`src/rtl/cpu_fetch_pkg.sv`:
```
// Shared types and constants for the instruction fetch stage.
package cpu_fetch_pkg;

    localparam int unsigned INSTR_W = 32;
    localparam logic [INSTR_W-1:0] PC_INCR = 32'd4;

    localparam logic [1:0] ST_IDLE  = 2'd0;
    localparam logic [1:0] ST_FETCH = 2'd1;
    localparam logic [1:0] ST_DROP  = 2'd2;
    localparam logic [1:0] ST_HOLD  = 2'd3;

    typedef enum logic [1:0] {
        IDLE  = ST_IDLE,
        FETCH = ST_FETCH,
        DROP  = ST_DROP,
        HOLD  = ST_HOLD
    } fetch_state_t;

    // Redirect targets are word addresses; the low two bits are forced to 0.
    function automatic logic [INSTR_W-1:0] word_align(input logic [INSTR_W-1:0] addr);
        return addr & ~32'h0000_0003;
    endfunction

endpackage

```
`src/rtl/instr_fetch_unit.sv`:
```
// Fetch stage: PC register, imem req/ack master, one-entry instruction buffer
// with valid/ready toward the core, and redirect/flush handling.
module instr_fetch_unit
    import cpu_fetch_pkg::*;
#(
    parameter logic [INSTR_W-1:0] RESET_PC = 32'h0000_0000,
    parameter logic [INSTR_W-1:0] NOP_WORD = 32'h0000_0000
) (
    input  logic               clk,
    input  logic               rst_n,
    output logic               imem_req,
    output logic [INSTR_W-1:0] imem_addr,
    input  logic               imem_ack,
    input  logic [INSTR_W-1:0] imem_rdata,
    output logic               instr_valid,
    input  logic               instr_ready,
    output logic [INSTR_W-1:0] instruction,
    output logic [INSTR_W-1:0] instr_pc,
    input  logic               redirect_valid,
    input  logic [INSTR_W-1:0] redirect_pc
);

    fetch_state_t       state;
    logic [INSTR_W-1:0] pc;
    logic [INSTR_W-1:0] drop_addr;
    logic [INSTR_W-1:0] redirect_target;

    assign redirect_target = word_align(redirect_pc);

    always_comb begin
        imem_req  = (state == FETCH) || (state == DROP);
        imem_addr = (state == DROP) ? drop_addr : pc;
    end

    always_ff @(posedge clk or negedge rst_n) begin
        if (!rst_n) begin
            state       <= IDLE;
            pc          <= RESET_PC;
            drop_addr   <= RESET_PC;
            instr_valid <= 1'b0;
            instruction <= NOP_WORD;
            instr_pc    <= RESET_PC;
        end else begin
            case (state)
                IDLE: begin
                    if (redirect_valid) pc <= redirect_target;
                    state <= FETCH;
                end
                FETCH: begin
                    if (redirect_valid) begin
                        pc <= redirect_target;
                        // An outstanding request must still see its ack at the old address.
                        if (!imem_ack) begin
                            drop_addr <= pc;
                            state     <= DROP;
                        end
                    end else if (imem_ack) begin
                        instruction <= imem_rdata;
                        instr_pc    <= pc;
                        instr_valid <= 1'b1;
                        state       <= HOLD;
                    end
                end
                DROP: begin
                    if (redirect_valid) pc <= redirect_target;
                    if (imem_ack) state <= FETCH;
                end
                HOLD: begin
                    if (redirect_valid) begin
                        pc          <= redirect_target;
                        instr_valid <= 1'b0;
                        instruction <= NOP_WORD;
                        state       <= FETCH;
                    end else if (instr_ready) begin
                        pc          <= pc + PC_INCR;
                        instr_valid <= 1'b0;
                        instruction <= NOP_WORD;
                        state       <= FETCH;
                    end
                end
                default: state <= IDLE;
            endcase
        end
    end

endmodule

```
`config.mk`:
```
export PLATFORM = asap7
export DESIGN_NAME = instr_fetch_unit
export DESIGN_NICKNAME = d
export VERILOG_FILES = /design/src/rtl/cpu_fetch_pkg.sv /design/src/rtl/instr_fetch_unit.sv
export SDC_FILE = /design/constraint.sdc
export NUM_CORES = 1
export LEC_CHECK = 0
export ABC_CLOCK_PERIOD_IN_PS = 321
export BUFFER_PORTS_ARGS = -buffer_cell BUFx2_ASAP7_75t_R
export CORE_MARGIN = 1
export CORE_UTILIZATION = 56
export CORNER = TC
export DETAILED_ROUTE_END_ITERATION = 8
export PLACE_DENSITY = 0.84
export SYNTH_ARGS = -nofsm -noshare
export SYNTH_HDL_FRONTEND = slang
export SYNTH_SLANG_ARGS = --single-unit
```
`constraint.sdc`:
```
# times in ps, capacitances in fF
create_clock -name clk -period 321 [get_ports clk]
set_input_delay 16.05 -clock clk [delete_from_list [all_inputs] [get_ports clk]]
set_output_delay 16.05 -clock clk [all_outputs]
set_load 2 [all_outputs]
```
==> results of run 1 <==
[worst register-to-register path, stage by stage, from the launching register on]
cell	delay (ps)
DFFASRHQNx1	77
BUFx10	37
OR3x1	61
OR4x1	52
OAI22x1	17
BUFx2	24
AOI211x1	16
BUFx2	24
[worst max-delay path by stage]
stage / to / slack, ps
global route: imem_addr[8] / -3
global placement: pc[17]$_DFFE_PN0P_ / 21
CTS: imem_addr[24] / 1
finish: pc[26]$_DFFE_PN0P_ / 4
floorplan: pc[29]$_DFFE_PN0P_ / 30
detailed placement: pc[17]$_DFFE_PN0P_ / 19
[registers in the layout, summed over array words and instances (netlist names)]
name,count
instruction,32
drop_addr,30
instr_pc,30
pc,30
state,2
instr_valid,1
[kinds of logic after synthesis]
logic type / after synthesis
AO/OA/AOI/OAI: 198
AND/OR/NAND/NOR: 191
buffers and inverters: 156
flip-flops: 125
XOR/XNOR: 3
other: 2
[layout make-up]
class                           count  area share [%]
Tie cell                          129           4.109
Inverter                           90           2.877
Clock inverter                      9          0.7644
Multi-Input combinational cell    392           30.70
Clock buffer                       23           3.323
Sequential cell                   125           34.50
Tap cell                           96           2.038
Timing Repair Buffer              392           21.68
[power groups by stage]
stage | Clock [W] | Combinational (W) | Sequential (W)
2_1_floorplan | 0 | 0.000692 | 0.000802
3_3_place_gp | 0 | 0.000920 | 0.000828
3_5_place_dp | 0 | 0.000928 | 0.000832
4_1_cts | 0.000513 | 0.00102 | 0.000820
5_1_grt | 0.000529 | 0.00109 | 0.000833
6_report | 0.000511 | 0.00105 | 0.000825
[metal layers]
layer | vias to the layer above | share of wire [%] | global-route usage [%]
M1 | 3106 | - | -
M2 | 4647 | 32 | 31.86
M3 | 784 | 50 | 26.67
M4 | 106 | 15 | 3.470
M5 | 0 | 3.7 | 3.718
M6 | 0 | 0 | 0
M7 | - | 0 | 0
[per-stage QoR]
step,hold slack (ps),setup slack (ps)
5_1_grt,0.1944,-3.029
3_3_place_gp,39.22,20.53
2_1_floorplan,-5.113,29.99
4_1_cts,0.002318,1.099
3_5_place_dp,39.52,19.21
6_report,2.727,4.105
[layout by cell type, fill, tap and decap left out, types with 5 or more instances in the layout]
cell type	n
OR5x1	8
AND3x1	28
AO22x1	34
BUFx3	42
OAI21x1	12
NAND2x1	58
OR3x1	17
BUFx10	23
AND2x2	32
OA211x2	8
OR4x1	24
INVx4	5
TIEHIx1	125
AOI21x1	47
BUFx2	343
AO21x1	7
AOI22x1	9
OA21x2	62
OA222x2	5
INVx1	89
NOR3x1	5
DFFASRHQNx1	125
OR2x2	12
[timing repair]
action                                  in CTS  in global routing
cloned                                       0                  1
setup buffers                                1                  4
hold buffers                               179                  5
endpoints found under the setup margin      30                 31
pin swaps                                    0                  0
endpoints found under the hold margin      105                  5
gates resized for setup                      5                  3
==> results.py, run 1 <==
metrics = {
    "detailed_routing": {
        "routedLengthm2_um": 818,
        "drc": 0,
        "vias_per_cell": 6.881,
        "wl_m4_um": 372,
        "num_vias": 8643,
        "drt-pass1-iter-count": 4,
        "final_antenna_net_count": 0,
        "wl_m3_um": 1264,
        "wire_per_inst_um": 2.030,
        "drt-total-wl_um": 2550,
        "drtIter0Drc": 191,
    },
    "synthesis": {
        "synth_comb_area_leader": "compound AO/OA/AOI/OAI gates",
        "yosysTopAreaCell": "DFFASRHQNx1",
        "synth_xor_area_share_pct": 0.4868,
        "synth_top_area_share_pct": 47.94,
        "yosysSeqAreaShare_pct": 47.94,
        "yosysUniqueCellTypes": 38,
        "syn_area_per_cell_um2": 0.1464,
        "netlist_area_um2": 98.84,
        "synthFlopType": "DFFASRHQNx1",
        "synth_compound_area_share_pct": 24.13,
        "synth_async_sr_flop_share_pct": 100.0,
        "synthAdderAreaFrac_pct": 0,
        "synthCells": 675,
        "synthTopCellsByCount": "DFFASRHQNx1, INVx1, OA21x2",
        "ys_ff_latch": 125,
        "yosys_warnings": 1,
        "synthSimpleGateAreaFrac_pct": 17.95,
        "yosys-top-cells-area": "DFFASRHQNx1, OA21x2, AOI21x1, NAND2x1, AO22x1",
        "synth.most_common_cell": "DFFASRHQNx1",
    },
    "hold_path": {
        "hold_path.class": "in2async",
    },
    "worst_setup_path": {
        "cp_cell_sequence": "BUFx10 > OR3x1 > OR4x1 > OAI22x1 > BUFx2 > AOI211x1 > BUFx2",
        "crit_type": "reg2reg",
        "required_ps": 396,
        "path_depth": 7,
        "critPathArrivalTime_ps": 392,
        "crit_buf_inv": 3,
        "r2r_slack_ps": 4,
        "worstRegToRegCells": 7,
        "path_common_cell": "BUFx2",
        "crit_slowest_cell": "DFFASRHQNx1",
        "max_stage_delay_ps": 77,
        "r2r-start": "state[0]$_DFFE_PN0P_",
        "cp-start-kind": "flip-flop",
        "crit_fanout": 12,
        "crit_family": "simple AND/OR/NAND/NOR gates",
        "crit_start": "state[0]$_DFFE_PN0P_",
        "reg2reg_to": "pc[26]$_DFFE_PN0P_",
        "endpoint_kind": "flip-flop",
    },
    "timing": {
        "slew_headroom_pct": 40.47,
        "tightest_slew_ps": 190.5,
        "rsz0062_at_grt": "yes",
        "finalHoldViolCount": 0,
        "finalCritPeriodShare_pct": 98.72,
        "setup_viol": 0,
        "finalCriticalPeriod_ps": 316.9,
        "fin_setup_tns_ps": 0,
        "skew_ps": 6.204,
        "fmax_mhz": 3156,
        "drv_slew": 0,
    },
    "run": {
        "max-cap-violations": 0,
    },
    "finish": {
        "seq_area_um2": 47.39,
        "multi_input_area_um2": 42.17,
        "num_antenna_cells": 0,
        "fill_cells": 728,
        "nNetsFinal": 1216,
        "final_core_util_pct": 80.09,
        "layout.cells.non_filler": 1256,
        "drive_gt1_share_pct": 47.76,
        "syn2layout_area_growth_pct": 38.94,
        "final_area_um2": 137.3,
    },
    "grt": {
        "grt-ovfl-total": 0,
        "grt_usage_pct": 13.37,
        "grt_pass1_vias": 7965,
        "grt_max_degree": 68,
        "grt_first_pass_wirelength_um": 4016,
    },
    "placement": {
        "place_inst": 1034,
        "hpwl_um": 1587,
        "dpl_cell_area_um2": 117.5,
        "place.gp.congestion": 0.5743,
        "port_buffers": 160,
    },
    "power_and_ir_drop": {
        "switching_share_pct": 36.12,
        "switchingPower_w": 0.0008613,
        "comb_power_share_pct": 44.0,
        "pwr-share-seq_pct": 34.6,
        "vdd_drop_max_v": 0.005726,
        "p_int_w": 0.001523,
        "power_leakage_nw": 100.9,
        "power_density_nw_per_um2": 17360,
        "clkPwrFrac_pct": 21.4,
        "p_total_w": 0.002384,
    },
    "die": {
        "die_w_um": 15.29,
        "core_area_um2": 171.5,
        "pin_count": 167,
        "die_h_um": 15.29,
        "die_area_um2": 233.6,
        "start_util_pct": 57.64,
        "fp-row-count": 48,
    },
    "clock_tree": {
        "cts_made_buffers": 17,
        "root_buffer": "BUFx4",
        "cts.sinks": 125,
        "cts_max_path_buffers": 2,
        "path_clk_slew_ps": 16,
        "htree_num_levels": 4,
        "cts_tree": "done",
        "clock_latency_ps": 84,
    },
    "run_status": {
        "outcome": "finished, final reports clean",
    },
}
Power figures use the tool's default switching activity.
==> inputs of run 2 (changes only) <==
--- a/config.mk
+++ b/config.mk
@@ -5,13 +5,15 @@
 export SDC_FILE = /design/constraint.sdc
 export NUM_CORES = 1
 export LEC_CHECK = 0
-export ABC_CLOCK_PERIOD_IN_PS = 321
+export ABC_CLOCK_PERIOD_IN_PS = 310
 export BUFFER_PORTS_ARGS = -buffer_cell BUFx2_ASAP7_75t_R
+export CELL_PAD_IN_SITES_DETAIL_PLACEMENT = 0
+export CELL_PAD_IN_SITES_GLOBAL_PLACEMENT = 1
 export CORE_MARGIN = 1
-export CORE_UTILIZATION = 56
+export CORE_UTILIZATION = 44
 export CORNER = TC
 export DETAILED_ROUTE_END_ITERATION = 8
-export PLACE_DENSITY = 0.84
+export PLACE_DENSITY = 0.83
 export SYNTH_ARGS = -nofsm -noshare
 export SYNTH_HDL_FRONTEND = slang
 export SYNTH_SLANG_ARGS = --single-unit
==> constraint.sdc (replaced) <==
# times in ps, capacitances in fF
create_clock -name clk -period 310 [get_ports clk]
set_input_delay 15.5 -clock clk [delete_from_list [all_inputs] [get_ports clk]]
set_output_delay 15.5 -clock clk [all_outputs]
set_load 2 [all_outputs]
==> run 2 against run 1 <==
Maximum frequency rose by 3.5%; clock-buffer cell count is 2 lower; cell area grew 0.95%; largest cell class unchanged; critical path depth decreased by 2; sequential cell count did not move; sequential share of layout area down 0.32 points.
==> results.py, run 2 (synthesized netlist as in run 1, its figures left out) <==
metrics = {
    "timing": {
        "finalHoldViolCount": 0,
        "finalCriticalPeriod_ps": 306.3,
        "tightest_slew_ps": 197.0,
        "setup_viol": 0,
        "finalCritPeriodShare_pct": 98.80,
        "rsz0062_at_grt": "no",
        "fin_setup_tns_ps": 0,
        "skew_ps": 6.029,
        "slew_headroom_pct": 38.43,
        "drv_slew": 0,
        "fmax_mhz": 3265,
    },
    "die": {
        "core_area_um2": 222.1,
        "die_w_um": 16.99,
        "pin_count": 167,
        "die_area_um2": 288.6,
        "start_util_pct": 44.50,
        "die_h_um": 16.99,
        "fp-row-count": 55,
    },
    "worst_setup_path": {
        "endpoint_kind": "flip-flop",
        "crit_fanout": 16,
        "required_ps": 386,
        "cp-start-kind": "flip-flop",
        "crit_type": "reg2reg",
        "critPathArrivalTime_ps": 382,
    },
    "detailed_routing": {
        "drtIter0Drc": 146,
        "drc": 0,
        "num_vias": 8492,
        "vias_per_cell": 6.583,
        "final_antenna_net_count": 0,
        "wire_per_inst_um": 1.931,
        "drt-total-wl_um": 2491,
        "drt-pass1-iter-count": 4,
    },
    "finish": {
        "largest_reg_flops": 32,
        "layout.cells.non_filler": 1290,
        "top_register": "instruction",
        "mostFrequentLayoutCells": "BUFx2, DFFASRHQNx1, TIEHIx1",
        "drive_gt1_share_pct": 48.73,
        "fill_cells": 1143,
        "nNetsFinal": 1236,
        "syn2layout_area_growth_pct": 40.26,
        "layout_commonest_cell": "BUFx2",
        "num_antenna_cells": 0,
    },
    "clock_tree": {
        "path_clk_slew_ps": 15,
        "cts_max_path_buffers": 2,
        "cts_made_buffers": 17,
        "clock_latency_ps": 85,
        "cts_tree": "done",
        "cts.sinks": 125,
        "root_buffer": "BUFx4",
        "htree_num_levels": 4,
    },
    "placement": {
        "port_buffers": 160,
        "hpwl_um": 1662,
        "place_inst": 1056,
        "place.gp.congestion": 0.5517,
    },
    "grt": {
        "grt_use_m4_pct": 3.272,
        "grt_first_pass_wirelength_um": 3848,
        "grt_max_degree": 52,
        "grt_pass1_vias": 7662,
        "grt_use_m2_pct": 26.30,
        "grt.busiest_layer": "M2",
        "grtUsagem3_pct": 19.49,
        "grt-ovfl-total": 0,
        "grt_usage_pct": 10.41,
    },
    "power_and_ir_drop": {
        "power_density_nw_per_um2": 17570,
        "vdd_drop_max_v": 0.005017,
        "power_leakage_nw": 101.7,
    },
    "run_status": {
        "outcome": "finished, final reports clean",
    },
    "hold_path": {
        "hold_path.class": "in2async",
    },
    "run": {
        "max-cap-violations": 0,
    },
}
-- run 2: changes by cell type in the layout (fill, tap and decap cells not counted), sizes merged --
cell | before | now
BUF | 415 | 433
INV | 98 | 101
CKINVDC | 1 | 0
-- run 2: path summary, 6_finish.rpt --
check                      slack (ps)  cells after the start                       from                          end
max in group asynchronous         221                      5                      rst_n     instr_pc[26]$_DFFE_PN0P_
min                               0.5                      5                      rst_n            pc[6]$_DFFE_PN0P_
max reg2reg                         4                      5          pc[5]$_DFFE_PN0P_           pc[28]$_DFFE_PN0P_
min reg2reg                        57                      1  drop_addr[31]$_DFFE_PN0P_    drop_addr[31]$_DFFE_PN0P_
min in group clk                    1                      5             imem_rdata[13]  instruction[13]$_DFFE_PN0P_
max                                 4                      5          pc[5]$_DFFE_PN0P_           pc[28]$_DFFE_PN0P_
-- run 2: power by group --
group	switching (W)	internal [W]	total, W
logic	0.000556	0.000529	0.00108
registers	0.000113	0.000733	0.000846
clock network	0.000214	0.000291	0.000505
total	0.000882	0.00155	0.00244
-- run 2: cell type report --
| class | instances | area (um^2) | area share (%) |
|---|---|---|---|
| sequential | 125 | 47.39 | 34.18 |
| multi-input combinational | 392 | 42.18 | 30.43 |
| clock inverter | 11 | 0.9914 | 0.7152 |
| timing repair buffer | 412 | 31.14 | 22.47 |
| inverter | 90 | 3.951 | 2.850 |
| tie | 129 | 5.642 | 4.070 |
| tap | 110 | 3.208 | 2.314 |
| clock buffer | 21 | 4.126 | 2.976 |
-- run 2: layer usage --
metal  share of wire (%)  routed length, um  vias up
M1                     -                  -     3146
M2                    38                956     4661
M3                    46               1152      607
M4                    13                314       78
M5                   2.7                 67        0
M6                     0                  0        0
M7                     0                  0        -
-- run 2: what timing repair did --
item                                    CTS  global route
endpoints found under the setup margin   30            46
endpoints found under the hold margin   106            13
hold buffers                            187            13
resized for setup                         2            10
setup buffers                             2             0
-- run 2: per-stage QoR --
stage | total power, W | hold slack [ps] | util (%) | area [um^2] | worst slack, ps
after detailed placement | 0.001833 | 39.03 | 53.34 | 118.5 | 12.62
after global routing | 0.002520 | 0.4932 | 62.41 | 138.6 | 0.1680
final | 0.002436 | 0.5079 | 62.41 | 138.6 | 3.715
after global placement | 0.001826 | 38.77 | 53.34 | 118.5 | 14.36
after floorplan | 0.001547 | -5.663 | - | 104.4 | 18.99
after CTS | 0.002431 | 0.01060 | 61.90 | 137.5 | 0.3427
-- run 2: critical path: stages (launching register included) --
cell and delay, ps:
DFFASRHQNx1 62, OR4x1 58, OR5x2 92, OA31x2 34, OA22x2 26, BUFx2 19
==> inputs of run 3 (changes only) <==
--- a/config.mk
+++ b/config.mk
@@ -13,7 +13,7 @@
 export CORE_UTILIZATION = 44
 export CORNER = TC
 export DETAILED_ROUTE_END_ITERATION = 8
-export PLACE_DENSITY = 0.83
+export PLACE_DENSITY = 0.93
 export SYNTH_ARGS = -nofsm -noshare
 export SYNTH_HDL_FRONTEND = slang
 export SYNTH_SLANG_ARGS = --single-unit
==> run 3 against run 2 <==
Register-to-register slack about the same; clock-buffer cell count decreased by 3; final cell count increased by 1.4%; via count increased by 1.5%; setup slack improved by 1.4 ps; sequential cell count unchanged; hold slack improved by 2.3 ps; first-iteration DRC count increased by 20%; sequential share of layout area decreased by 0.66 points; die area unchanged; utilization increased by 1.2 points; routed wire length increased by 4.9%.
==> results.py, run 3 (synthesized netlist as in run 1, its figures left out) <==
metrics = {
    "run_status": {
        "outcome": "finished, final reports clean",
    },
    "grt": {
        "grt_pass1_vias": 7907,
        "grt_usage_pct": 10.73,
        "grt-ovfl-total": 0,
        "grt_max_degree": 94,
        "grt_first_pass_wirelength_um": 3993,
    },
    "detailed_routing": {
        "drt-total-wl_um": 2614,
        "drtIter0Drc": 175,
        "num_vias": 8621,
        "drc": 0,
        "vias_per_cell": 6.591,
        "final_antenna_net_count": 0,
        "wire_per_inst_um": 1.998,
        "drt-pass1-iter-count": 4,
    },
    "timing": {
        "skew_ps": 5.350,
        "fmax_mhz": 3280,
        "finalCriticalPeriod_ps": 304.9,
        "drv_slew": 0,
        "setup_viol": 0,
        "fin_setup_tns_ps": 0,
        "whs_ps": 2.807,
        "tightest_slew_ps": 227.2,
        "slew_headroom_pct": 29.00,
        "finalCritPeriodShare_pct": 98.35,
        "rsz0062_at_grt": "yes",
        "finalHoldViolCount": 0,
    },
    "placement": {
        "port_buffers": 160,
        "place.gp.congestion": 0.5470,
        "hpwl_um": 1644,
    },
    "die": {
        "core_area_um2": 222.1,
        "start_util_pct": 44.50,
        "die_h_um": 16.99,
        "die_w_um": 16.99,
        "fp-row-count": 55,
        "die_area_um2": 288.6,
        "pin_count": 167,
    },
    "worst_setup_path": {
        "crit_family": "buffers and inverters",
        "critPathArrivalTime_ps": 369,
        "cp-start-kind": "flip-flop",
        "crit_buf_inv": 5,
        "crit_start": "state[0]$_DFFE_PN0P_",
        "endpoint_kind": "flip-flop",
        "crit_type": "reg2reg",
        "crit_fanout": 47,
        "cp_cell_sequence": "BUFx3 > BUFx3 > INVx2 > AND4x2 > BUFx24 > AO22x1 > BUFx2",
        "r2r_slack_ps": 5,
        "path_common_cell": "BUFx3",
        "max_stage_delay_ps": 67,
        "r2r-start": "state[0]$_DFFE_PN0P_",
        "crit_slowest_cell": "DFFASRHQNx1",
        "required_ps": 374,
    },
    "finish": {
        "seq_area_um2": 47.39,
        "drive_gt1_share_pct": 52.00,
        "num_antenna_cells": 0,
        "largest_reg_flops": 32,
        "top_register": "instruction",
        "mostFrequentLayoutCells": "BUFx2, DFFASRHQNx1, TIEHIx1",
        "layout_commonest_cell": "BUFx2",
        "multi_input_area_um2": 42.62,
        "syn2layout_area_growth_pct": 43.03,
        "nNetsFinal": 1254,
        "fill_cells": 1098,
    },
    "clock_tree": {
        "cts_made_buffers": 17,
        "cts_tree": "done",
        "root_buffer": "BUFx4",
        "cts_max_path_buffers": 2,
        "path_clk_slew_ps": 16,
        "htree_num_levels": 4,
        "clock_latency_ps": 84,
        "cts.sinks": 125,
    },
    "power_and_ir_drop": {
        "power_leakage_nw": 106.1,
        "power_density_nw_per_um2": 17490,
        "vdd_drop_max_v": 0.004866,
    },
    "hold_path": {
        "hp-start": "redirect_pc[27]",
        "hold_path.class": "in2reg",
    },
    "run": {
        "max-cap-violations": 0,
    },
}
==> run 3: metrics by stage <==
step | worst slack, ps | util, % | total power [W] | cells | instance area [um^2]
5_1_grt | -0.05998 | 63.64 | 0.002555 | 1308 | 141.4
3_5_place_dp | 5.980 | 53.37 | 0.001835 | 1052 | 118.6
2_1_floorplan | 18.99 | - | 0.001547 | 802 | 104.4
3_3_place_gp | 8.588 | 53.37 | 0.001826 | 1052 | 118.6
6_report | 5.103 | 63.64 | 0.002473 | 1308 | 141.4
4_1_cts | 2.770 | 62.61 | 0.002427 | 1288 | 139.1
==> run 3: timing repair <==
item	in CTS	in global routing
hold buffers	201	16
resized for setup	8	33
cloned	0	1
setup endpoints to repair	30	56
setup buffers	3	3
endpoints found under the hold margin	112	16
pin swaps	0	3
==> run 3: final cells by class <==
class | instances | area share (%)
Tie cell | 129 | 3.991
Clock inverter | 14 | 1.258
Timing Repair Buffer | 430 | 23.50
Inverter | 90 | 2.805
Multi-Input combinational cell | 392 | 30.15
Sequential cell | 125 | 33.52
Clock buffer | 18 | 2.506
Tap cell | 110 | 2.269
==> run 3: metal layers <==
metal	track usage, %	routed length [um]	vias up
M7	0	0	-
M6	0	0	0
M5	2.507	70	0
M4	3.410	331	80
M3	21.28	1277	673
M2	25.49	934	4686
M1	-	-	3182
==> run 3: final timing paths <==
kind                            cells past startpoint                         end
min in group asynchronous                           5   drop_addr[25]$_DFFE_PN0P_
worst max register to register                      7  instruction[4]$_DFFE_PN0P_
worst max-delay path                                7  instruction[4]$_DFFE_PN0P_
worst min-delay path                                5          pc[27]$_DFFE_PN0P_
max in group asynchronous                           5    drop_addr[9]$_DFFE_PN0P_
worst min register to register                      1   drop_addr[23]$_DFFE_PN0P_
==> run 3: where the power goes <==
part / leakage (nW) / switching (W) / internal (W)
Sequential: 22.6 / 0.000117 / 0.000733
Combinational: 76.6 / 0.000573 / 0.000563
Clock: 6.92 / 0.000226 / 0.000261
==> run 3: worst min-delay path: cells and delay by family <==
| family | cells | cell delay, ps |
|---|---|---|
| AOI/OAI and AO/OA | 2 | 31 |
| buffers and inverters | 3 | 37 |
